**src/rtl/decode_stage_pl_if.sv**
```systemverilog
// Handshake and decoded-field bundle between fetch, the decode stage and
// the register-read/execute stage.
interface decode_stage_pl_if #(
  parameter int DATA_W = 32
);
  // Upstream (fetch -> decode)
  logic              in_valid;
  logic              in_ready;
  logic [31:0]       in_inst;
  logic [DATA_W-1:0] in_pc;

  // Downstream (decode -> register read / execute)
  logic              out_valid;
  logic              out_ready;
  logic [4:0]        opcode;
  logic              i_or_reg;
  logic [3:0]        rd;
  logic [3:0]        rs1;
  logic [3:0]        rs2;
  logic [1:0]        modifier;
  logic [15:0]       imm;
  logic [DATA_W-1:0] imm_ext;
  logic              is_branch;
  logic [DATA_W-1:0] br_target;
  logic [DATA_W-1:0] out_pc;

  // Decode stage side
  modport slave (
    input  in_valid, in_inst, in_pc, out_ready,
    output in_ready, out_valid, opcode, i_or_reg, rd, rs1, rs2, modifier,
           imm, imm_ext, is_branch, br_target, out_pc
  );

  // Environment side: drives fetch inputs and downstream ready
  modport master (
    output in_valid, in_inst, in_pc, out_ready,
    input  in_ready, out_valid, opcode, i_or_reg, rd, rs1, rs2, modifier,
           imm, imm_ext, is_branch, br_target, out_pc
  );
endinterface

```
**src/rtl/decode_stage_pl.sv**
```systemverilog
// Pipelined decode stage: 2-entry skid buffer in front of registered decode
// outputs. Immediate extension and branch target are computed when an entry
// is captured so every output comes straight from a register.
module decode_stage_pl #(
  parameter int         DATA_W    = 32,
  parameter logic [4:0] BR_OPCODE = 5'd16,
  parameter int         BR_SHIFT  = 2
) (
  input  logic              clk,
  input  logic              clr_n,
  input  logic              flush,
  decode_stage_pl_if.slave  bus
);

  // Main entry drives the outputs; skid entry catches one word under backpressure
  logic              r_main_valid;
  logic [31:0]       r_main_inst;
  logic [DATA_W-1:0] r_main_pc;
  logic [DATA_W-1:0] r_main_imm_ext;
  logic              r_main_is_branch;
  logic [DATA_W-1:0] r_main_br_target;

  logic              r_skid_valid;
  logic [31:0]       r_skid_inst;
  logic [DATA_W-1:0] r_skid_pc;
  logic [DATA_W-1:0] r_skid_imm_ext;
  logic              r_skid_is_branch;
  logic [DATA_W-1:0] r_skid_br_target;

  // Decode results for the word currently offered by fetch
  logic              w_in_is_branch;
  logic [DATA_W-1:0] w_in_imm_ext;
  logic [DATA_W-1:0] w_in_br_target;

  logic              w_in_ready;
  logic              w_in_fire;
  logic              w_main_free;

  // Source selected for the main entry when it is free to load
  logic [31:0]       w_src_inst;
  logic [DATA_W-1:0] w_src_pc;
  logic [DATA_W-1:0] w_src_imm_ext;
  logic              w_src_is_branch;
  logic [DATA_W-1:0] w_src_br_target;

  // Ready is a pure function of skid occupancy and flush; offered words are dropped during flush
  assign w_in_ready  = !r_skid_valid && !flush;
  assign w_in_fire   = bus.in_valid && w_in_ready;
  assign w_main_free = !r_main_valid || bus.out_ready;

  assign w_in_is_branch = (bus.in_inst[31:27] == BR_OPCODE);

  // Extended immediate and branch target for the incoming word
  always_comb begin
    w_in_imm_ext   = '0;
    w_in_br_target = '0;
    if (w_in_is_branch) begin
      // Sign-extended 27-bit offset, scaled, added to the captured PC; wraps silently
      w_in_br_target = (DATA_W'($signed(bus.in_inst[26:0])) << BR_SHIFT) + bus.in_pc;
    end else begin
      case (bus.in_inst[17:16])
        2'b01:   w_in_imm_ext = DATA_W'($signed(bus.in_inst[15:0]));
        2'b10:   w_in_imm_ext = DATA_W'({bus.in_inst[15:0], 16'h0000});
        default: w_in_imm_ext = DATA_W'(bus.in_inst[15:0]);
      endcase
    end
  end

  // Skid entry always drains to main before any newer input
  always_comb begin
    w_src_inst      = bus.in_inst;
    w_src_pc        = bus.in_pc;
    w_src_imm_ext   = w_in_imm_ext;
    w_src_is_branch = w_in_is_branch;
    w_src_br_target = w_in_br_target;
    if (r_skid_valid) begin
      w_src_inst      = r_skid_inst;
      w_src_pc        = r_skid_pc;
      w_src_imm_ext   = r_skid_imm_ext;
      w_src_is_branch = r_skid_is_branch;
      w_src_br_target = r_skid_br_target;
    end
  end

  // Occupancy of main and skid entries; flush wins over everything but reset
  always_ff @(posedge clk or negedge clr_n) begin
    if (!clr_n) begin
      r_main_valid <= 1'b0;
      r_skid_valid <= 1'b0;
    end else if (flush) begin
      r_main_valid <= 1'b0;
      r_skid_valid <= 1'b0;
    end else if (w_main_free) begin
      r_main_valid <= r_skid_valid || w_in_fire;
      r_skid_valid <= 1'b0;
    end else if (w_in_fire) begin
      r_skid_valid <= 1'b1;
    end
  end

  // Main entry payload: reloads only when free and something is available
  always_ff @(posedge clk or negedge clr_n) begin
    if (!clr_n) begin
      r_main_inst      <= '0;
      r_main_pc        <= '0;
      r_main_imm_ext   <= '0;
      r_main_is_branch <= 1'b0;
      r_main_br_target <= '0;
    end else if (!flush && w_main_free && (r_skid_valid || w_in_fire)) begin
      r_main_inst      <= w_src_inst;
      r_main_pc        <= w_src_pc;
      r_main_imm_ext   <= w_src_imm_ext;
      r_main_is_branch <= w_src_is_branch;
      r_main_br_target <= w_src_br_target;
    end
  end

  // Skid entry payload: captures the accepted word while main is held
  always_ff @(posedge clk or negedge clr_n) begin
    if (!clr_n) begin
      r_skid_inst      <= '0;
      r_skid_pc        <= '0;
      r_skid_imm_ext   <= '0;
      r_skid_is_branch <= 1'b0;
      r_skid_br_target <= '0;
    end else if (!flush && !w_main_free && w_in_fire) begin
      r_skid_inst      <= bus.in_inst;
      r_skid_pc        <= bus.in_pc;
      r_skid_imm_ext   <= w_in_imm_ext;
      r_skid_is_branch <= w_in_is_branch;
      r_skid_br_target <= w_in_br_target;
    end
  end

  assign bus.in_ready  = w_in_ready;
  assign bus.out_valid = r_main_valid;
  assign bus.opcode    = r_main_inst[31:27];
  assign bus.i_or_reg  = r_main_inst[26];
  assign bus.rd        = r_main_inst[25:22];
  assign bus.rs1       = r_main_inst[21:18];
  assign bus.rs2       = r_main_inst[17:14];
  assign bus.modifier  = r_main_inst[17:16];
  assign bus.imm       = r_main_inst[15:0];
  assign bus.imm_ext   = r_main_imm_ext;
  assign bus.is_branch = r_main_is_branch;
  assign bus.br_target = r_main_br_target;
  assign bus.out_pc    = r_main_pc;

endmodule

```
**src/flat_wrapper.sv**
```systemverilog
// flat-port wrapper written by rule: the top's interface ports become plain ports
module decode_stage_pl_flat 
#(
  parameter int         DATA_W    = 32,
  parameter logic [4:0] BR_OPCODE = 5'd16,
  parameter int         BR_SHIFT  = 2
)
  (clk, clr_n, flush, bus_in_valid, bus_in_inst, bus_in_pc, bus_out_ready, bus_in_ready, bus_out_valid, bus_opcode, bus_i_or_reg, bus_rd, bus_rs1, bus_rs2, bus_modifier, bus_imm, bus_imm_ext, bus_is_branch, bus_br_target, bus_out_pc);
  decode_stage_pl_if #(.DATA_W(DATA_W)) bus_i ();
  input  logic clk;
  input  logic clr_n;
  input  logic flush;
  input wire logic [$bits(bus_i.in_valid)-1:0] bus_in_valid;
  input wire logic [$bits(bus_i.in_inst)-1:0] bus_in_inst;
  input wire logic [$bits(bus_i.in_pc)-1:0] bus_in_pc;
  input wire logic [$bits(bus_i.out_ready)-1:0] bus_out_ready;
  output wire logic [$bits(bus_i.in_ready)-1:0] bus_in_ready;
  output wire logic [$bits(bus_i.out_valid)-1:0] bus_out_valid;
  output wire logic [$bits(bus_i.opcode)-1:0] bus_opcode;
  output wire logic [$bits(bus_i.i_or_reg)-1:0] bus_i_or_reg;
  output wire logic [$bits(bus_i.rd)-1:0] bus_rd;
  output wire logic [$bits(bus_i.rs1)-1:0] bus_rs1;
  output wire logic [$bits(bus_i.rs2)-1:0] bus_rs2;
  output wire logic [$bits(bus_i.modifier)-1:0] bus_modifier;
  output wire logic [$bits(bus_i.imm)-1:0] bus_imm;
  output wire logic [$bits(bus_i.imm_ext)-1:0] bus_imm_ext;
  output wire logic [$bits(bus_i.is_branch)-1:0] bus_is_branch;
  output wire logic [$bits(bus_i.br_target)-1:0] bus_br_target;
  output wire logic [$bits(bus_i.out_pc)-1:0] bus_out_pc;
  assign bus_i.in_valid = bus_in_valid;
  assign bus_i.in_inst = bus_in_inst;
  assign bus_i.in_pc = bus_in_pc;
  assign bus_i.out_ready = bus_out_ready;
  assign bus_in_ready = bus_i.in_ready;
  assign bus_out_valid = bus_i.out_valid;
  assign bus_opcode = bus_i.opcode;
  assign bus_i_or_reg = bus_i.i_or_reg;
  assign bus_rd = bus_i.rd;
  assign bus_rs1 = bus_i.rs1;
  assign bus_rs2 = bus_i.rs2;
  assign bus_modifier = bus_i.modifier;
  assign bus_imm = bus_i.imm;
  assign bus_imm_ext = bus_i.imm_ext;
  assign bus_is_branch = bus_i.is_branch;
  assign bus_br_target = bus_i.br_target;
  assign bus_out_pc = bus_i.out_pc;
  decode_stage_pl #(.DATA_W(DATA_W), .BR_OPCODE(BR_OPCODE), .BR_SHIFT(BR_SHIFT)) u_core (.clk(clk), .clr_n(clr_n), .flush(flush), .bus(bus_i));
endmodule
```
**config.mk**
```make
export PLATFORM = ihp-sg13g2
export DESIGN_NAME = decode_stage_pl_flat
export DESIGN_NICKNAME = d
export VERILOG_FILES = /design/src/rtl/decode_stage_pl_if.sv /design/src/rtl/decode_stage_pl.sv /design/src/flat_wrapper.sv
export SDC_FILE = /design/constraint.sdc
export NUM_CORES = 1
export LEC_CHECK = 0
export BUFFER_PORTS_ARGS = -buffer_cell sg13g2_buf_2
export CORE_UTILIZATION = 52
export DETAILED_ROUTE_END_ITERATION = 10
export GPL_TIMING_DRIVEN = 1
export PLACE_DENSITY_LB_ADDON = 0.15
export SYNTH_ARGS = -nofsm -noshare
export SYNTH_HDL_FRONTEND = slang
export SYNTH_SLANG_ARGS = --single-unit
```
**constraint.sdc**
```tcl
create_clock -name clk -period 2 [get_ports clk]
set_clock_uncertainty 0.2 [all_clocks]
set_input_delay 0.2 -clock clk [delete_from_list [all_inputs] [get_ports clk]]
set_output_delay 0.2 -clock clk [all_outputs]
set_load 0.02 [all_outputs]
```
# Word-level counts from Yosys, hierarchy flattened
# Cells that the tools add are included.
[totals]
word_cells = 43
ff_bits = 260
out_inout_bits = 135
[op_classes]
n_eq_ne = 3
add_sub_neg = 1
mux = 13
n_reduce_logical = 14
[ops]
columns = ["op", "n"]
rows = [
  ["$mux W32", 6],
  ["$pmux W32 S2", 1],
  ["$add A32 B32 Y32", 1],
  ["$logic_and A1 B1 Y1", 6],
  ["$mux W1", 6],
  ["$eq A5 B5 Y1 const B", 1],
  ["$logic_not A1 Y1", 4],
  ["$reduce_bool A3 Y1", 1],
  ["$eq A2 B1 Y1 const B", 1],
  ["$eq A2 B2 Y1 const B", 1],
  ["$logic_or A1 B1 Y1", 2],
  ["$reduce_bool A2 Y1", 1],
]

# Depth between registers and ports, before layout
# Gate-level depths: netlist (run 1).
[depth]
ltp_word = 6
depth_mapped = 15

# Least setup slack after synthesis (run 1)
# No wires, ideal clock.
[synth_path]
path_type = "input to register"
from = "input bus_in_pc[2]"
to = "register u_core.r_main_br_target[30], in the netlist u_core.bus.br_target[30]"
setup_slack_ns = -0.138
path_stages = 15
required_ns = 1.672
arrival_ns = 1.810
path_cell_list = "buf_8 a21o_1 a221oi_1 buf_4 or3_2 buf_8 a21oi_2 nor3_1 nor4_2 a221oi_1 buf_4 nor2_2 mux2_1 mux2_1 a22oi_1"
[synth_between]
elab_chain_len = 3
[synth_rtl]
columns = ["item", "line_no", "source"]
rows = [
  ["start, declared", "flat_wrapper.sv:15", "input wire logic [$bits(bus_i.in_pc)-1:0] bus_in_pc;"],
  ["$add A32 B32 Y32", "decode_stage_pl.sv:59", "w_in_br_target = (DATA_W'($signed(bus.in_inst[26:0])) << BR_SHIFT) + bus.in_pc;"],
  ["$mux W32", "decode_stage_pl.sv:57", "if (w_in_is_branch) begin"],
  ["$mux W32", "decode_stage_pl.sv:76", "if (r_skid_valid) begin"],
  ["end signal, assigned", "decode_stage_pl.sv:114", "r_main_br_target <= w_src_br_target;"],
  ["end, declared", "decode_stage_pl.sv:21", "logic [DATA_W-1:0] r_main_br_target;"],
]
# No other way between the ends.
# A chain may end at the register's enable or synchronous reset.

# Final worst setup path (run 1)
[layout_path]
from = "input bus_in_inst[0]"
to = "register u_core.r_main_br_target[30], in the netlist u_core.bus.br_target[30]"
[layout_between]
elab_chain_len = 3
[layout_rtl]
columns = ["item", "line_no", "source"]
rows = [
  ["start, declared", "flat_wrapper.sv:14", "input wire logic [$bits(bus_i.in_inst)-1:0] bus_in_inst;"],
  ["$add A32 B32 Y32", "decode_stage_pl.sv:59", ""],
  ["$mux W32", "decode_stage_pl.sv:57", ""],
  ["$mux W32", "decode_stage_pl.sv:76", ""],
]
# No other way between the ends.

==> results of run 1 <==
[critical path, cell delays in order]
cell and delay [ps]:
sg13g2_buf_16 60, sg13g2_a21o_1 130, sg13g2_a221oi_1 230, sg13g2_or3_2 180, sg13g2_a21oi_2 100, sg13g2_buf_1 90
sg13g2_o21ai_1 140, sg13g2_a21oi_2 120, sg13g2_a221oi_1 160, sg13g2_buf_4 150, sg13g2_nor2_2 40, sg13g2_mux2_1 150
sg13g2_mux2_1 170, sg13g2_a22oi_1 60
[logic make-up (layout without fill, tap and decap cells)]
logic type / after synthesis / count (layout) / share of synthesized area (%)
and+or+nand+nor: 503 / 503 / 16.9
AOI/OAI and AO/OA: 424 / 424 / 16.7
DFF: 260 / 260 / 53.3
buffers and inverters: 163 / 641 / 5.86
muxes: 59 / 59 / 4.48
xor gates and xnor gates: 46 / 46 / 2.79
[power groups by stage]
stage	clock network, mW	registers, mW	logic, mW
3_5_place_dp	0	8.32	1.65
5_1_grt	5.04	8.33	1.88
6_report	4.84	8.27	1.71
3_3_place_gp	0	8.30	1.61
4_1_cts	4.86	8.27	1.70
2_1_floorplan	0	8.43	0.803
[sequential cells by signal, indices dropped and copies added (netlist names)]
signal / cells
u_core.r_main_inst: 32
u_core.bus.br_target: 32
u_core.bus.out_pc: 32
u_core.bus.imm_ext: 32
u_core.r_skid_valid: 1
u_core.r_skid_imm_ext: 32
u_core.bus.is_branch: 1
u_core.r_skid_pc: 32
u_core.r_skid_br_target: 32
u_core.r_skid_inst: 32
u_core.bus.out_valid: 1
u_core.r_skid_is_branch: 1
[area by class of cell]
| cell class | instances | area [um^2] |
|---|---|---|
| clock buffers | 49 | 2030 |
| clock inverters | 1 | 10.9 |
| fillers | 2233 | 15500 |
| inverters | 24 | 131 |
| multi-input cells | 1032 | 9810 |
| flip-flops and latches | 260 | 12700 |
| repair buffers | 567 | 5130 |
[path summary, 6_finish.rpt]
path | endpoint | depth (start not counted)
worst max-delay path | u_core.bus.br_target[30]$_DFFE_PN0P_ | 14
worst min-delay path | u_core.r_skid_imm_ext[0]$_DFFE_PN0P_ | 4
worst max register to register | u_core.bus.imm_ext[22]$_DFFE_PN0P_ | 7
worst min register to register | u_core.bus.br_target[1]$_DFFE_PN0P_ | 2
max in group asynchronous | u_core.r_skid_br_target[13]$_DFFE_PN0P_ | 5
min in group asynchronous | u_core.r_skid_br_target[29]$_DFFE_PN0P_ | 2
[synth_stat cells (19+ instances only)]
cell type and n:
sg13g2_nor2b_1 54, sg13g2_nand2_1 259, sg13g2_nor2_1 92, sg13g2_o21ai_1 226
sg13g2_xnor2_1 27, sg13g2_a21oi_1 160, sg13g2_inv_1 24, sg13g2_buf_1 108
sg13g2_nor3_1 22, sg13g2_mux2_1 59, sg13g2_xor2_1 19, sg13g2_dfrbpq_1 260
sg13g2_nand3_1 27
[what timing repair did]
action	CTS	global route
resized for setup	0	15
hold buffers	39	0
endpoints found under the hold margin	56	0
setup buffers	0	5
endpoints found under the setup margin	0	20
[metal layers]
metal / global-route usage, % / part of all wire [%] / wire length, um
Metal4: 0.0210 / 3.2 / 1750
Metal3: 16.5 / 41 / 21800
Metal2: 29.8 / 56 / 30100
Metal5: 0 / 0.099 / 53
[per-stage QoR]
stage	utilization, %	power (mW)	hold slack [ps]	std cells
finish	65.8	14.8	24.1	1933
global route	65.8	15.3	0.973	1933
CTS	65.5	14.8	0.0720	1928
detailed placement	59.6	9.97	74.9	1839
global placement	59.6	9.91	71.8	1839
floorplan	-	9.23	52.7	1455
==> flow_summary.html, run 1 <==
<table>
<tr><th>Metric</th><th>Value</th></tr>
<tr><th colspan="2">Status</th></tr>
<tr><td>Run status</td><td>complete, no violations</td></tr>
<tr><th colspan="2">Logic synthesis</th></tr>
<tr><td>Yosys warnings</td><td>1</td></tr>
<tr><td>Count of state elements after synthesis</td><td>260</td></tr>
<tr><td>Fraction of post-synthesis cell area in the top cell type by area</td><td>53.3%</td></tr>
<tr><td>Sequential area share after synthesis</td><td>53.3%</td></tr>
<tr><td>Ys flop type</td><td>sg13g2_dfrbpq_1</td></tr>
<tr><td>Post-synthesis cell area</td><td>23900 um^2</td></tr>
<tr><td>Number of library cell types mapped by synthesis</td><td>32</td></tr>
<tr><td>Main area contributors after synthesis</td><td>sg13g2_dfrbpq_1 (53%), sg13g2_o21ai_1 (8.6%), sg13g2_nand2_1 (7.9%), sg13g2_a21oi_1 (6.1%), sg13g2_mux2_1 (4.5%)</td></tr>
<tr><td>Synthesized area per cell</td><td>16.4 um^2</td></tr>
<tr><td>Area leader, netlist</td><td>sg13g2_dfrbpq_1</td></tr>
<tr><td>Post-Syn Instances</td><td>1455</td></tr>
<tr><td>Syn Nets</td><td>1524</td></tr>
<tr><th colspan="2">Drt</th></tr>
<tr><td>Number of nets with antenna violations after detailed routing</td><td>0</td></tr>
<tr><td>Drt initial violations</td><td>892</td></tr>
<tr><td>Detailed-router iteration count before antenna repair</td><td>4</td></tr>
<tr><td>Vias/cell</td><td>6.11</td></tr>
<tr><td>Total detailed-routing wirelength</td><td>53.7 mm</td></tr>
<tr><td>DRC Markers</td><td>0</td></tr>
<tr><td>Post-DR wirelength/cell</td><td>27.8 um</td></tr>
<tr><td>Via count</td><td>11.8k</td></tr>
<tr><th colspan="2">Power and ir drop</th></tr>
<tr><td>Highest ir drop seen on vdd</td><td>40.4 mV</td></tr>
<tr><td>Switching power total</td><td>2.84 mW</td></tr>
<tr><td>Proportion of power drawn by flip-flops and latches</td><td>55.8%</td></tr>
<tr><td>Power density over the cells</td><td>497 nW/um^2</td></tr>
<tr><td>P_int</td><td>12.0 mW</td></tr>
<tr><td>Switching power as a share of total power</td><td>19.2%</td></tr>
<tr><td>Share of total power in combinational logic</td><td>11.6%</td></tr>
<tr><td>LEAKAGE</td><td>1180 nW</td></tr>
<tr><td>Clk pwr share</td><td>32.7%</td></tr>
<tr><th colspan="2">STA</th></tr>
<tr><td>Slew at the pin closest to its max-slew limit</td><td>318 ps</td></tr>
<tr><td>Number of setup violations in the final report</td><td>0</td></tr>
<tr><td>Minimum clock period after layout</td><td>2000 ps</td></tr>
<tr><td>Unrepaired setup endpoints after global routing</td><td>yes</td></tr>
<tr><td>Post-route fraction of the period consumed by the critical path</td><td>99.8%</td></tr>
<tr><td>Final Hold Violating Endpoints</td><td>0</td></tr>
<tr><td>Final number of max-transition violations</td><td>0</td></tr>
<tr><td>Achievable Freq</td><td>501 MHz</td></tr>
<tr><td>Pins over their fanout limit</td><td>0</td></tr>
<tr><td>Total Negative Setup Slacks</td><td>0 ps</td></tr>
<tr><td>Crit path setup slack, layout</td><td>4.34 ps</td></tr>
<tr><td>Worst slew slack as a fraction of its limit</td><td>87.3%</td></tr>
<tr><th colspan="2">Floorplanning</th></tr>
<tr><td>Die Wd</td><td>249 um</td></tr>
<tr><td>Effective utilization at floorplan</td><td>52.7%</td></tr>
<tr><td>Chip Height</td><td>249 um</td></tr>
<tr><td>Floorplan Core Area</td><td>45300 um^2</td></tr>
<tr><td>Total I/O pin count</td><td>204</td></tr>
<tr><td>Num tapcells</td><td>0</td></tr>
<tr><td>Die outline area</td><td>62200 um^2</td></tr>
<tr><td>Site row count</td><td>56</td></tr>
<tr><th colspan="2">GRT</th></tr>
<tr><td>Total congestion overflow after global routing</td><td>0</td></tr>
<tr><td>Global routing usage summed across all routing layers</td><td>11.2%</td></tr>
<tr><td>Antenna violations before repair</td><td>1</td></tr>
<tr><td>Vias in the first global route</td><td>11.7k</td></tr>
<tr><td>Wire length of the first global-routing pass</td><td>82.1 mm</td></tr>
<tr><td>Maximum number of pins on one net before global-route repair</td><td>9</td></tr>
<tr><th colspan="2">Setup path</th></tr>
<tr><td>Max Fanout on Critical Path</td><td>5</td></tr>
<tr><td>Startpoint of the worst register-to-register path</td><td>u_core.r_skid_valid$_DFFE_PN0P_</td></tr>
<tr><td>Slack of the worst reg-to-reg path</td><td>440 ps</td></tr>
<tr><td>CP Class</td><td>in -&gt; reg</td></tr>
<tr><td>Launching element type of the critical path</td><td>input pin</td></tr>
<tr><td>Start point of the critical path</td><td>bus_in_inst[0]</td></tr>
<tr><td>CP endpoint kind</td><td>register</td></tr>
<tr><td>Data arrival time of the worst path</td><td>1980 ps</td></tr>
<tr><td>Required arrival time at the worst endpoint</td><td>1980 ps</td></tr>
<tr><th colspan="2">Cells and area</th></tr>
<tr><td>Post-route cell area</td><td>29800 um^2</td></tr>
<tr><td>Synth-to-layout area growth</td><td>24.9%</td></tr>
<tr><td>Number of diodes added for antenna fixing</td><td>0</td></tr>
<tr><td>Fraction of final layout cells with drive strength greater than 1</td><td>15.6%</td></tr>
<tr><td>Number of nets in the layout</td><td>1996</td></tr>
<tr><td>Most common cell after layout, fill and taps aside</td><td>sg13g2_buf_1</td></tr>
<tr><td>Most frequent cells in the layout</td><td>sg13g2_buf_1 (292), sg13g2_dfrbpq_1 (260), sg13g2_nand2_1 (259)</td></tr>
<tr><th colspan="2">CTS</th></tr>
<tr><td>Num CTS Buffers</td><td>42</td></tr>
<tr><td>TritonCTS clock tree</td><td>built</td></tr>
<tr><td>Number of clock sinks</td><td>260</td></tr>
<tr><td>Clock tree root driver cell</td><td>sg13g2_buf_8</td></tr>
<tr><td>Insertion delay of the later-clocked pin in the worst-skew pair</td><td>310 ps</td></tr>
<tr><td>Max Buffers Root-to-Sink</td><td>3</td></tr>
<tr><td>CTS H-tree depth</td><td>3</td></tr>
<tr><td>Clock-pin slew on the worst setup and hold paths</td><td>20 ps</td></tr>
<tr><th colspan="2">Placement</th></tr>
<tr><td>Routability congestion estimate</td><td>0.524</td></tr>
<tr><td>Number of buffers added on ports</td><td>203</td></tr>
<tr><td>Instance area after placement</td><td>27000 um^2</td></tr>
<tr><td>Post-placement worst setup slack</td><td>-312 ps</td></tr>
<tr><td>Post-DP HPWL</td><td>42.5 mm</td></tr>
<tr><th colspan="2">Hold path</th></tr>
<tr><td>Worst Min Path Start</td><td>bus_in_valid</td></tr>
<tr><td>Worst min path class</td><td>in -&gt; reg</td></tr>
<tr><th colspan="2">Job</th></tr>
<tr><td>Count of max-cap constraint violations</td><td>0</td></tr>
</table>
No activity file was read; power rests on OpenSTA's default activity.
==> run 2, diff against run 1 <==
--- a/config.mk
+++ b/config.mk
@@ -5,11 +5,13 @@
 export SDC_FILE = /design/constraint.sdc
 export NUM_CORES = 1
 export LEC_CHECK = 0
+export ABC_AREA = 1
 export BUFFER_PORTS_ARGS = -buffer_cell sg13g2_buf_2
 export CORE_UTILIZATION = 52
 export DETAILED_ROUTE_END_ITERATION = 10
 export GPL_TIMING_DRIVEN = 1
 export PLACE_DENSITY_LB_ADDON = 0.15
+export REMOVE_ABC_BUFFERS = 1
 export SYNTH_ARGS = -nofsm -noshare
 export SYNTH_HDL_FRONTEND = slang
 export SYNTH_SLANG_ARGS = --single-unit
==> flow_summary.html, run 2 <==
<table>
<tr><th>Metric</th><th>Value</th></tr>
<tr><th colspan="2">Logic synthesis</th></tr>
<tr><td>Post-Syn Instances</td><td>1491</td></tr>
<tr><td>Count of state elements after synthesis</td><td>260</td></tr>
<tr><td>Area leader, netlist</td><td>sg13g2_dfrbpq_1</td></tr>
<tr><td>Number of library cell types mapped by synthesis</td><td>25</td></tr>
<tr><td>Yosys warnings</td><td>1</td></tr>
<tr><td>Count leader, synth</td><td>sg13g2_dfrbpq_1</td></tr>
<tr><td>Main area contributors after synthesis</td><td>sg13g2_dfrbpq_1 (54%), sg13g2_o21ai_1 (8.4%), sg13g2_nand2_1 (6.3%), sg13g2_a21oi_1 (5.8%), sg13g2_mux2_1 (5.5%)</td></tr>
<tr><td>Post-synthesis cell area</td><td>23400 um^2</td></tr>
<tr><td>Sequential area share after synthesis</td><td>54.4%</td></tr>
<tr><td>Fraction of post-synthesis cell area in the top cell type by area</td><td>54.4%</td></tr>
<tr><td>Ys flop type</td><td>sg13g2_dfrbpq_1</td></tr>
<tr><td>Synthesized area per cell</td><td>15.7 um^2</td></tr>
<tr><td>Synth cell count leaders</td><td>sg13g2_dfrbpq_1 (260), sg13g2_o21ai_1 (218), sg13g2_nand2_1 (204)</td></tr>
<tr><th colspan="2">Power and ir drop</th></tr>
<tr><td>P_int</td><td>12.5 mW</td></tr>
<tr><td>Power density over the cells</td><td>511 nW/um^2</td></tr>
<tr><td>LEAKAGE</td><td>1070 nW</td></tr>
<tr><td>Share of total power in combinational logic</td><td>12.8%</td></tr>
<tr><td>Switching power total</td><td>3.02 mW</td></tr>
<tr><td>Proportion of power drawn by flip-flops and latches</td><td>56.2%</td></tr>
<tr><td>Total power</td><td>15.5 mW</td></tr>
<tr><td>Highest ir drop seen on vdd</td><td>15.6 mV</td></tr>
<tr><td>Switching power as a share of total power</td><td>19.5%</td></tr>
<tr><td>Clk pwr share</td><td>31.0%</td></tr>
<tr><th colspan="2">Placement</th></tr>
<tr><td>Number of buffers added on ports</td><td>203</td></tr>
<tr><td>Post-DP HPWL</td><td>39.1 mm</td></tr>
<tr><td>Routability congestion estimate</td><td>0.503</td></tr>
<tr><td>Cell Count Post-Placement</td><td>1899</td></tr>
<tr><th colspan="2">STA</th></tr>
<tr><td>Minimum clock period after layout</td><td>2380 ps</td></tr>
<tr><td>Pins over their fanout limit</td><td>0</td></tr>
<tr><td>Post-route fraction of the period consumed by the critical path</td><td>119%</td></tr>
<tr><td>Final-layout worst hold slack</td><td>21.0 ps</td></tr>
<tr><td>Achievable Freq</td><td>421 MHz</td></tr>
<tr><td>Unrepaired setup endpoints after global routing</td><td>yes</td></tr>
<tr><td>Worst slew slack as a fraction of its limit</td><td>86.6%</td></tr>
<tr><td>Number of setup violations in the final report</td><td>20</td></tr>
<tr><td>Slew at the pin closest to its max-slew limit</td><td>336 ps</td></tr>
<tr><td>Crit path setup slack, layout</td><td>-378 ps</td></tr>
<tr><td>Final Hold Violating Endpoints</td><td>0</td></tr>
<tr><td>Final number of max-transition violations</td><td>0</td></tr>
<tr><th colspan="2">Cells and area</th></tr>
<tr><td>Count of placed standard cells in the final layout, fillers left out</td><td>2046</td></tr>
<tr><td>Most frequent cells in the layout</td><td>sg13g2_buf_1 (299), sg13g2_dfrbpq_1 (260), sg13g2_buf_2 (220)</td></tr>
<tr><td>Filler cells</td><td>2101</td></tr>
<tr><td>Fraction of final layout cells with drive strength greater than 1</td><td>17.4%</td></tr>
<tr><td>Most common cell after layout, fill and taps aside</td><td>sg13g2_buf_1</td></tr>
<tr><td>Number of diodes added for antenna fixing</td><td>0</td></tr>
<tr><td>Number of nets in the layout</td><td>2109</td></tr>
<tr><td>Synth-to-layout area growth</td><td>29.7%</td></tr>
<tr><th colspan="2">Setup path</th></tr>
<tr><td>CP Class</td><td>in -&gt; reg</td></tr>
<tr><td>Buf+Inv Stages, Crit Path</td><td>5</td></tr>
<tr><td>CP endpoint kind</td><td>register</td></tr>
<tr><td>Max Fanout on Critical Path</td><td>2</td></tr>
<tr><td>Launching element type of the critical path</td><td>input pin</td></tr>
<tr><td>Largest stage delay, worst path</td><td>120 ps</td></tr>
<tr><td>Required arrival time at the worst endpoint</td><td>1980 ps</td></tr>
<tr><td>Cell repeated most along the worst path</td><td>sg13g2_nand2_2</td></tr>
<tr><td>Cell with the biggest individual delay on the critical path</td><td>sg13g2_buf_2</td></tr>
<tr><td>Data arrival time of the worst path</td><td>2360 ps</td></tr>
<tr><td>Cell type group with the largest total delay on the critical path</td><td>simple AND/OR/NAND/NOR gates</td></tr>
<tr><th colspan="2">Floorplanning</th></tr>
<tr><td>Die outline area</td><td>61100 um^2</td></tr>
<tr><td>Floorplan Core Area</td><td>44000 um^2</td></tr>
<tr><td>Total I/O pin count</td><td>204</td></tr>
<tr><td>Chip Height</td><td>247 um</td></tr>
<tr><td>Effective utilization at floorplan</td><td>53.2%</td></tr>
<tr><td>Site row count</td><td>55</td></tr>
<tr><td>Die Wd</td><td>247 um</td></tr>
<tr><td>Num tapcells</td><td>0</td></tr>
<tr><th colspan="2">GRT</th></tr>
<tr><td>Maximum number of pins on one net before global-route repair</td><td>9</td></tr>
<tr><td>Total congestion overflow after global routing</td><td>0</td></tr>
<tr><td>Global routing usage summed across all routing layers</td><td>11.2%</td></tr>
<tr><td>Antenna violations before repair</td><td>0</td></tr>
<tr><td>Wire length of the first global-routing pass</td><td>82.6 mm</td></tr>
<tr><td>Vias in the first global route</td><td>12.5k</td></tr>
<tr><th colspan="2">Drt</th></tr>
<tr><td>WL Metal4</td><td>1.43 mm</td></tr>
<tr><td>Vias/cell</td><td>5.79</td></tr>
<tr><td>DRC Markers</td><td>0</td></tr>
<tr><td>Via count</td><td>11.9k</td></tr>
<tr><td>Post-DR wirelength/cell</td><td>25.3 um</td></tr>
<tr><td>Total detailed-routing wirelength</td><td>51.7 mm</td></tr>
<tr><td>Detailed-router iteration count before antenna repair</td><td>5</td></tr>
<tr><td>Number of nets with antenna violations after detailed routing</td><td>0</td></tr>
<tr><td>Sum of Metal3 wire segment lengths after detailed routing</td><td>23.7 mm</td></tr>
<tr><td>Drt initial violations</td><td>605</td></tr>
<tr><td>Metal2 Wirelength</td><td>26.5 mm</td></tr>
<tr><th colspan="2">CTS</th></tr>
<tr><td>Clock-pin slew on the worst setup and hold paths</td><td>30 ps</td></tr>
<tr><td>Max Buffers Root-to-Sink</td><td>3</td></tr>
<tr><td>TritonCTS clock tree</td><td>built</td></tr>
<tr><td>Num CTS Buffers</td><td>42</td></tr>
<tr><td>Insertion delay of the later-clocked pin in the worst-skew pair</td><td>300 ps</td></tr>
<tr><td>Number of clock sinks</td><td>260</td></tr>
<tr><td>Clock tree root driver cell</td><td>sg13g2_buf_8</td></tr>
<tr><td>CTS H-tree depth</td><td>3</td></tr>
<tr><th colspan="2">Hold path</th></tr>
<tr><td>Worst min path class</td><td>in -&gt; reg</td></tr>
<tr><th colspan="2">Job</th></tr>
<tr><td>Count of max-cap constraint violations</td><td>0</td></tr>
<tr><th colspan="2">Status</th></tr>
<tr><td>Run status</td><td>finished, violations left</td></tr>
<tr><td>Failing checks</td><td>negative setup slack</td></tr>
</table>
run 2: cell count changes after synthesis, sizes merged, moves of 26 or more:
cell   before  now
inv        24  184
nor2b      54    2
buf       139   93
nor2       93  129
nand3      27   53
xnor2      27    1
run 2: logic make-up (layout without fill, tap and decap cells):
logic type | Yosys count | in the layout | synth area share [%]
XOR/XNOR | 2 | 2 | 0.124
multiplexers | 71 | 71 | 5.50
flip-flops | 260 | 260 | 54.4
AND/OR/NAND/NOR | 467 | 467 | 16.1
AO/OA/AOI/OAI | 414 | 414 | 16.6
buffers and inverters | 277 | 832 | 7.23
run 2: per-layer routing:
layer / track usage (%) / share of wire (%)
Metal5: 0 / 0
Metal4: 0.263 / 2.8
Metal3: 18.4 / 46
Metal2: 27.1 / 51
run 2: final timing paths:
path,cells past startpoint,end,start,slack [ps]
max reg2reg,8,u_core.bus.out_valid$_DFFE_PN0P_,u_core.r_skid_valid$_DFFE_PN0P_,240
min in group asynchronous,2,u_core.r_skid_imm_ext[25]$_DFFE_PN0P_,clr_n,120
max,33,u_core.r_skid_br_target[28]$_DFFE_PN0P_,bus_in_pc[2],-380
min reg2reg,2,u_core.r_skid_inst[3]$_DFFE_PN0P_,u_core.r_skid_inst[3]$_DFFE_PN0P_,90
max in group asynchronous,4,u_core.r_skid_br_target[25]$_DFFE_PN0P_,clr_n,990
min,4,u_core.r_skid_inst[6]$_DFFE_PN0P_,bus_in_inst[6],20
run 2: power groups by stage:
| stage | combinational [mW] | clock (mW) | sequential, mW |
|---|---|---|---|
| after detailed placement | 1.86 | 0 | 8.77 |
| after CTS | 2.00 | 4.84 | 8.72 |
| after floorplan | 0.921 | 0 | 8.92 |
| after global placement | 1.81 | 0 | 8.75 |
| final | 1.99 | 4.81 | 8.72 |
| after global routing | 2.21 | 5.02 | 8.79 |
run 2: cell type report:
cell class / count / area, um^2 / area share (%)
clock inverter: 1 / 10.9 / 0.0359
multi-input combinational: 954 / 9020 / 29.7
sequential: 260 / 12700 / 42.0
clock buffer: 49 / 2030 / 6.68
inverter: 184 / 1010 / 3.34
timing repair buffer: 598 / 5550 / 18.3
run 2: metrics by stage:
step           area [um^2]  utilization, %  TNS (ps)  setup slack (ps)
4_1_cts              30500            69.2     -4420              -274
2_1_floorplan        22700               -  -1058610             -6230
5_1_grt              30400            69.0     -8330              -553
3_5_place_dp         26900            61.1    -12490              -680
3_3_place_gp         26900            61.1    -10780              -627
6_report             30400            69.0     -4300              -378
run 2: repair_timing:
action / 4_1_cts / 5_1_grt
hold buffers: 61 / 0
gates resized for setup: 11 / 14
pin swaps: 8 / 12
endpoints found under the setup margin: 19 / 42
setup buffers: 89 / 14
endpoints found under the hold margin: 74 / 0
run 2: tightest hold or removal path, cell delays in order:
cell and delay (ps):
sg13g2_buf_2 60, sg13g2_inv_1 40, sg13g2_buf_1 110, sg13g2_o21ai_1 80
==> run 3, diff against run 2 <==
--- a/config.mk
+++ b/config.mk
@@ -10,7 +10,7 @@
 export CORE_UTILIZATION = 52
 export DETAILED_ROUTE_END_ITERATION = 10
 export GPL_TIMING_DRIVEN = 1
-export PLACE_DENSITY_LB_ADDON = 0.15
+export PLACE_DENSITY_LB_ADDON = 0.12
 export REMOVE_ABC_BUFFERS = 1
 export SYNTH_ARGS = -nofsm -noshare
 export SYNTH_HDL_FRONTEND = slang
==> flow_summary.html, run 3 (synthesized netlist as in run 2, its figures left out) <==
<table>
<tr><th>Metric</th><th>Value</th></tr>
<tr><th colspan="2">Status</th></tr>
<tr><td>Run status</td><td>finished, violations left</td></tr>
<tr><td>Failing checks</td><td>negative setup slack</td></tr>
<tr><th colspan="2">CTS</th></tr>
<tr><td>Max Buffers Root-to-Sink</td><td>3</td></tr>
<tr><td>Number of clock sinks</td><td>260</td></tr>
<tr><td>Insertion delay of the later-clocked pin in the worst-skew pair</td><td>300 ps</td></tr>
<tr><td>CTS H-tree depth</td><td>3</td></tr>
<tr><td>Clock tree root driver cell</td><td>sg13g2_buf_8</td></tr>
<tr><td>TritonCTS clock tree</td><td>built</td></tr>
<tr><td>Clock-pin slew on the worst setup and hold paths</td><td>30 ps</td></tr>
<tr><td>Num CTS Buffers</td><td>42</td></tr>
<tr><th colspan="2">Floorplanning</th></tr>
<tr><td>Num tapcells</td><td>0</td></tr>
<tr><td>Floorplan Core Area</td><td>44000 um^2</td></tr>
<tr><td>Effective utilization at floorplan</td><td>53.2%</td></tr>
<tr><td>Chip Height</td><td>247 um</td></tr>
<tr><td>Die outline area</td><td>61100 um^2</td></tr>
<tr><td>Total I/O pin count</td><td>204</td></tr>
<tr><td>Die Wd</td><td>247 um</td></tr>
<tr><td>Site row count</td><td>55</td></tr>
<tr><th colspan="2">Drt</th></tr>
<tr><td>Detailed-router iteration count before antenna repair</td><td>5</td></tr>
<tr><td>Number of nets with antenna violations after detailed routing</td><td>0</td></tr>
<tr><td>DRC Markers</td><td>0</td></tr>
<tr><td>Total detailed-routing wirelength</td><td>52.3 mm</td></tr>
<tr><td>Sum of Metal3 wire segment lengths after detailed routing</td><td>23.6 mm</td></tr>
<tr><td>Metal2 Wirelength</td><td>26.8 mm</td></tr>
<tr><td>Post-DR wirelength/cell</td><td>25.3 um</td></tr>
<tr><td>WL Metal4</td><td>1.97 mm</td></tr>
<tr><td>Via count</td><td>12.0k</td></tr>
<tr><td>Drt initial violations</td><td>630</td></tr>
<tr><td>Vias/cell</td><td>5.83</td></tr>
<tr><th colspan="2">Hold path</th></tr>
<tr><td>Worst min path class</td><td>in -&gt; reg</td></tr>
<tr><th colspan="2">Setup path</th></tr>
<tr><td>Max Fanout on Critical Path</td><td>2</td></tr>
<tr><td>Data arrival time of the worst path</td><td>2380 ps</td></tr>
<tr><td>CP endpoint kind</td><td>register</td></tr>
<tr><td>Startpoint of the worst register-to-register path</td><td>u_core.r_skid_valid$_DFFE_PN0P_</td></tr>
<tr><td>Slack of the worst reg-to-reg path</td><td>230 ps</td></tr>
<tr><td>Endpoint of the worst-slack reg-to-reg timing path</td><td>u_core.bus.br_target[11]$_DFFE_PN0P_</td></tr>
<tr><td>Cell repeated most along the worst path</td><td>sg13g2_nand2_2</td></tr>
<tr><td>Worst r2r path cells</td><td>8</td></tr>
<tr><td>Largest stage delay, worst path</td><td>130 ps</td></tr>
<tr><td>Cell with the biggest individual delay on the critical path</td><td>sg13g2_nand3_1</td></tr>
<tr><td>End point of the critical path</td><td>u_core.bus.br_target[30]$_DFFE_PN0P_</td></tr>
<tr><td>Start point of the critical path</td><td>bus_in_pc[2]</td></tr>
<tr><td>Required arrival time at the worst endpoint</td><td>1990 ps</td></tr>
<tr><td>CP Class</td><td>in -&gt; reg</td></tr>
<tr><td>Launching element type of the critical path</td><td>input pin</td></tr>
<tr><th colspan="2">Placement</th></tr>
<tr><td>Number of buffers added on ports</td><td>203</td></tr>
<tr><td>Instance area after placement</td><td>26800 um^2</td></tr>
<tr><td>Post-placement worst setup slack</td><td>-683 ps</td></tr>
<tr><td>Routability congestion estimate</td><td>0.503</td></tr>
<tr><td>Cell Count Post-Placement</td><td>1891</td></tr>
<tr><td>Post-DP HPWL</td><td>38.7 mm</td></tr>
<tr><th colspan="2">STA</th></tr>
<tr><td>Pins over their fanout limit</td><td>0</td></tr>
<tr><td>Unrepaired setup endpoints after global routing</td><td>yes</td></tr>
<tr><td>Crit path setup slack, layout</td><td>-396 ps</td></tr>
<tr><td>Number of setup violations in the final report</td><td>24</td></tr>
<tr><td>Post-route fraction of the period consumed by the critical path</td><td>120%</td></tr>
<tr><td>Worst slew slack as a fraction of its limit</td><td>88.7%</td></tr>
<tr><td>Minimum clock period after layout</td><td>2400 ps</td></tr>
<tr><td>Final number of max-transition violations</td><td>0</td></tr>
<tr><td>Slew at the pin closest to its max-slew limit</td><td>283 ps</td></tr>
<tr><td>Total Negative Setup Slacks</td><td>-5410 ps</td></tr>
<tr><td>Achievable Freq</td><td>417 MHz</td></tr>
<tr><td>Final Hold Violating Endpoints</td><td>0</td></tr>
<tr><th colspan="2">GRT</th></tr>
<tr><td>Global routing usage summed across all routing layers</td><td>11.3%</td></tr>
<tr><td>Total congestion overflow after global routing</td><td>0</td></tr>
<tr><td>Wire length of the first global-routing pass</td><td>82.6 mm</td></tr>
<tr><td>Antenna violations before repair</td><td>0</td></tr>
<tr><td>Vias in the first global route</td><td>12.4k</td></tr>
<tr><td>Maximum number of pins on one net before global-route repair</td><td>9</td></tr>
<tr><th colspan="2">Power and ir drop</th></tr>
<tr><td>Power density over the cells</td><td>510 nW/um^2</td></tr>
<tr><td>Total power</td><td>15.6 mW</td></tr>
<tr><td>Highest ir drop seen on vdd</td><td>8.51 mV</td></tr>
<tr><td>LEAKAGE</td><td>1070 nW</td></tr>
<tr><th colspan="2">Cells and area</th></tr>
<tr><td>Number of nets in the layout</td><td>2128</td></tr>
<tr><td>Count of placed standard cells in the final layout, fillers left out</td><td>2065</td></tr>
<tr><td>Synth-to-layout area growth</td><td>30.5%</td></tr>
<tr><td>Most frequent cells in the layout</td><td>sg13g2_buf_1 (315), sg13g2_dfrbpq_1 (260), sg13g2_buf_2 (222)</td></tr>
<tr><td>Most common cell after layout, fill and taps aside</td><td>sg13g2_buf_1</td></tr>
<tr><td>Fraction of final layout cells with drive strength greater than 1</td><td>17.4%</td></tr>
<tr><td>Post-route cell area</td><td>30500 um^2</td></tr>
<tr><td>Number of diodes added for antenna fixing</td><td>0</td></tr>
<tr><th colspan="2">Job</th></tr>
<tr><td>Count of max-cap constraint violations</td><td>0</td></tr>
</table>
==> run 3: changes by cell type in the layout (fill, tap and decap cells not counted), moves of 2 or more <==
cell / before / now
sg13g2_buf_2: 220 / 222
sg13g2_a21oi_2: 7 / 9
sg13g2_buf_4: 9 / 6
sg13g2_buf_1: 299 / 315
sg13g2_buf_8: 16 / 19
sg13g2_a21oi_1: 144 / 142
==> run 3: worst min path at each step <==
| stage | start | end | slack [ps] | cells after the start |
|---|---|---|---|---|
| after floorplan | u_core.r_skid_br_target[0]$_DFFE_PN0P_ | u_core.r_skid_br_target[0]$_DFFE_PN0P_ | 70 | 2 |
| after global placement | u_core.r_skid_pc[25]$_DFFE_PN0P_ | u_core.r_skid_pc[25]$_DFFE_PN0P_ | 80 | 2 |
| after detailed placement | u_core.bus.out_pc[1]$_DFFE_PN0P_ | u_core.bus.out_pc[1]$_DFFE_PN0P_ | 80 | 2 |
| after CTS | bus_in_inst[11] | u_core.r_skid_inst[11]$_DFFE_PN0P_ | 5 | 4 |
| after global routing | bus_in_inst[11] | u_core.r_skid_inst[11]$_DFFE_PN0P_ | 5 | 4 |
| final | bus_in_inst[11] | u_core.r_skid_inst[11]$_DFFE_PN0P_ | 20 | 4 |
==> run 3: per-layer routing <==
| metal | global-route usage, % | part of all wire (%) |
|---|---|---|
| Metal5 | 0 | 0.078 |
| Metal4 | 0.206 | 3.8 |
| Metal3 | 18.0 | 45 |
| Metal2 | 27.8 | 51 |
==> run 3: area by class of cell <==
class / count / area, um^2
Clock buffer: 49 / 2030
Clock inverter: 1 / 10.9
Fill cell: 2101 / 13500
Inverter: 184 / 1010
Multi-Input combinational cell: 954 / 9030
Sequential cell: 260 / 12700
Timing Repair Buffer: 617 / 5730
==> run 3: critical path: cells and delay by family <==
family	cells	cell delay [ps]
simple gates	31	1820
buf+inv	3	260
compound gates	1	100
==> run 3: metrics by stage <==
stage	utilization, %	hold WS (ps)
3_5_place_dp	61.0	82.0
3_3_place_gp	61.0	76.9
4_1_cts	69.3	4.69
2_1_floorplan	-	67.9
5_1_grt	69.4	4.96
6_report	69.4	23.2
==> run 3: report_power, final <==
part           total [mW]  switching [mW]  internal, mW
clock                4.83            1.60          3.23
sequential           8.73           0.360          8.37
combinational        2.01            1.09         0.915
==> run 3: what timing repair did <==
action | CTS | global route
hold buffers | 62 | 0
setup buffers | 96 | 33
endpoints found under the setup margin | 18 | 36
pin swaps | 11 | 12
endpoints found under the hold margin | 74 | 0
resized for setup | 8 | 21
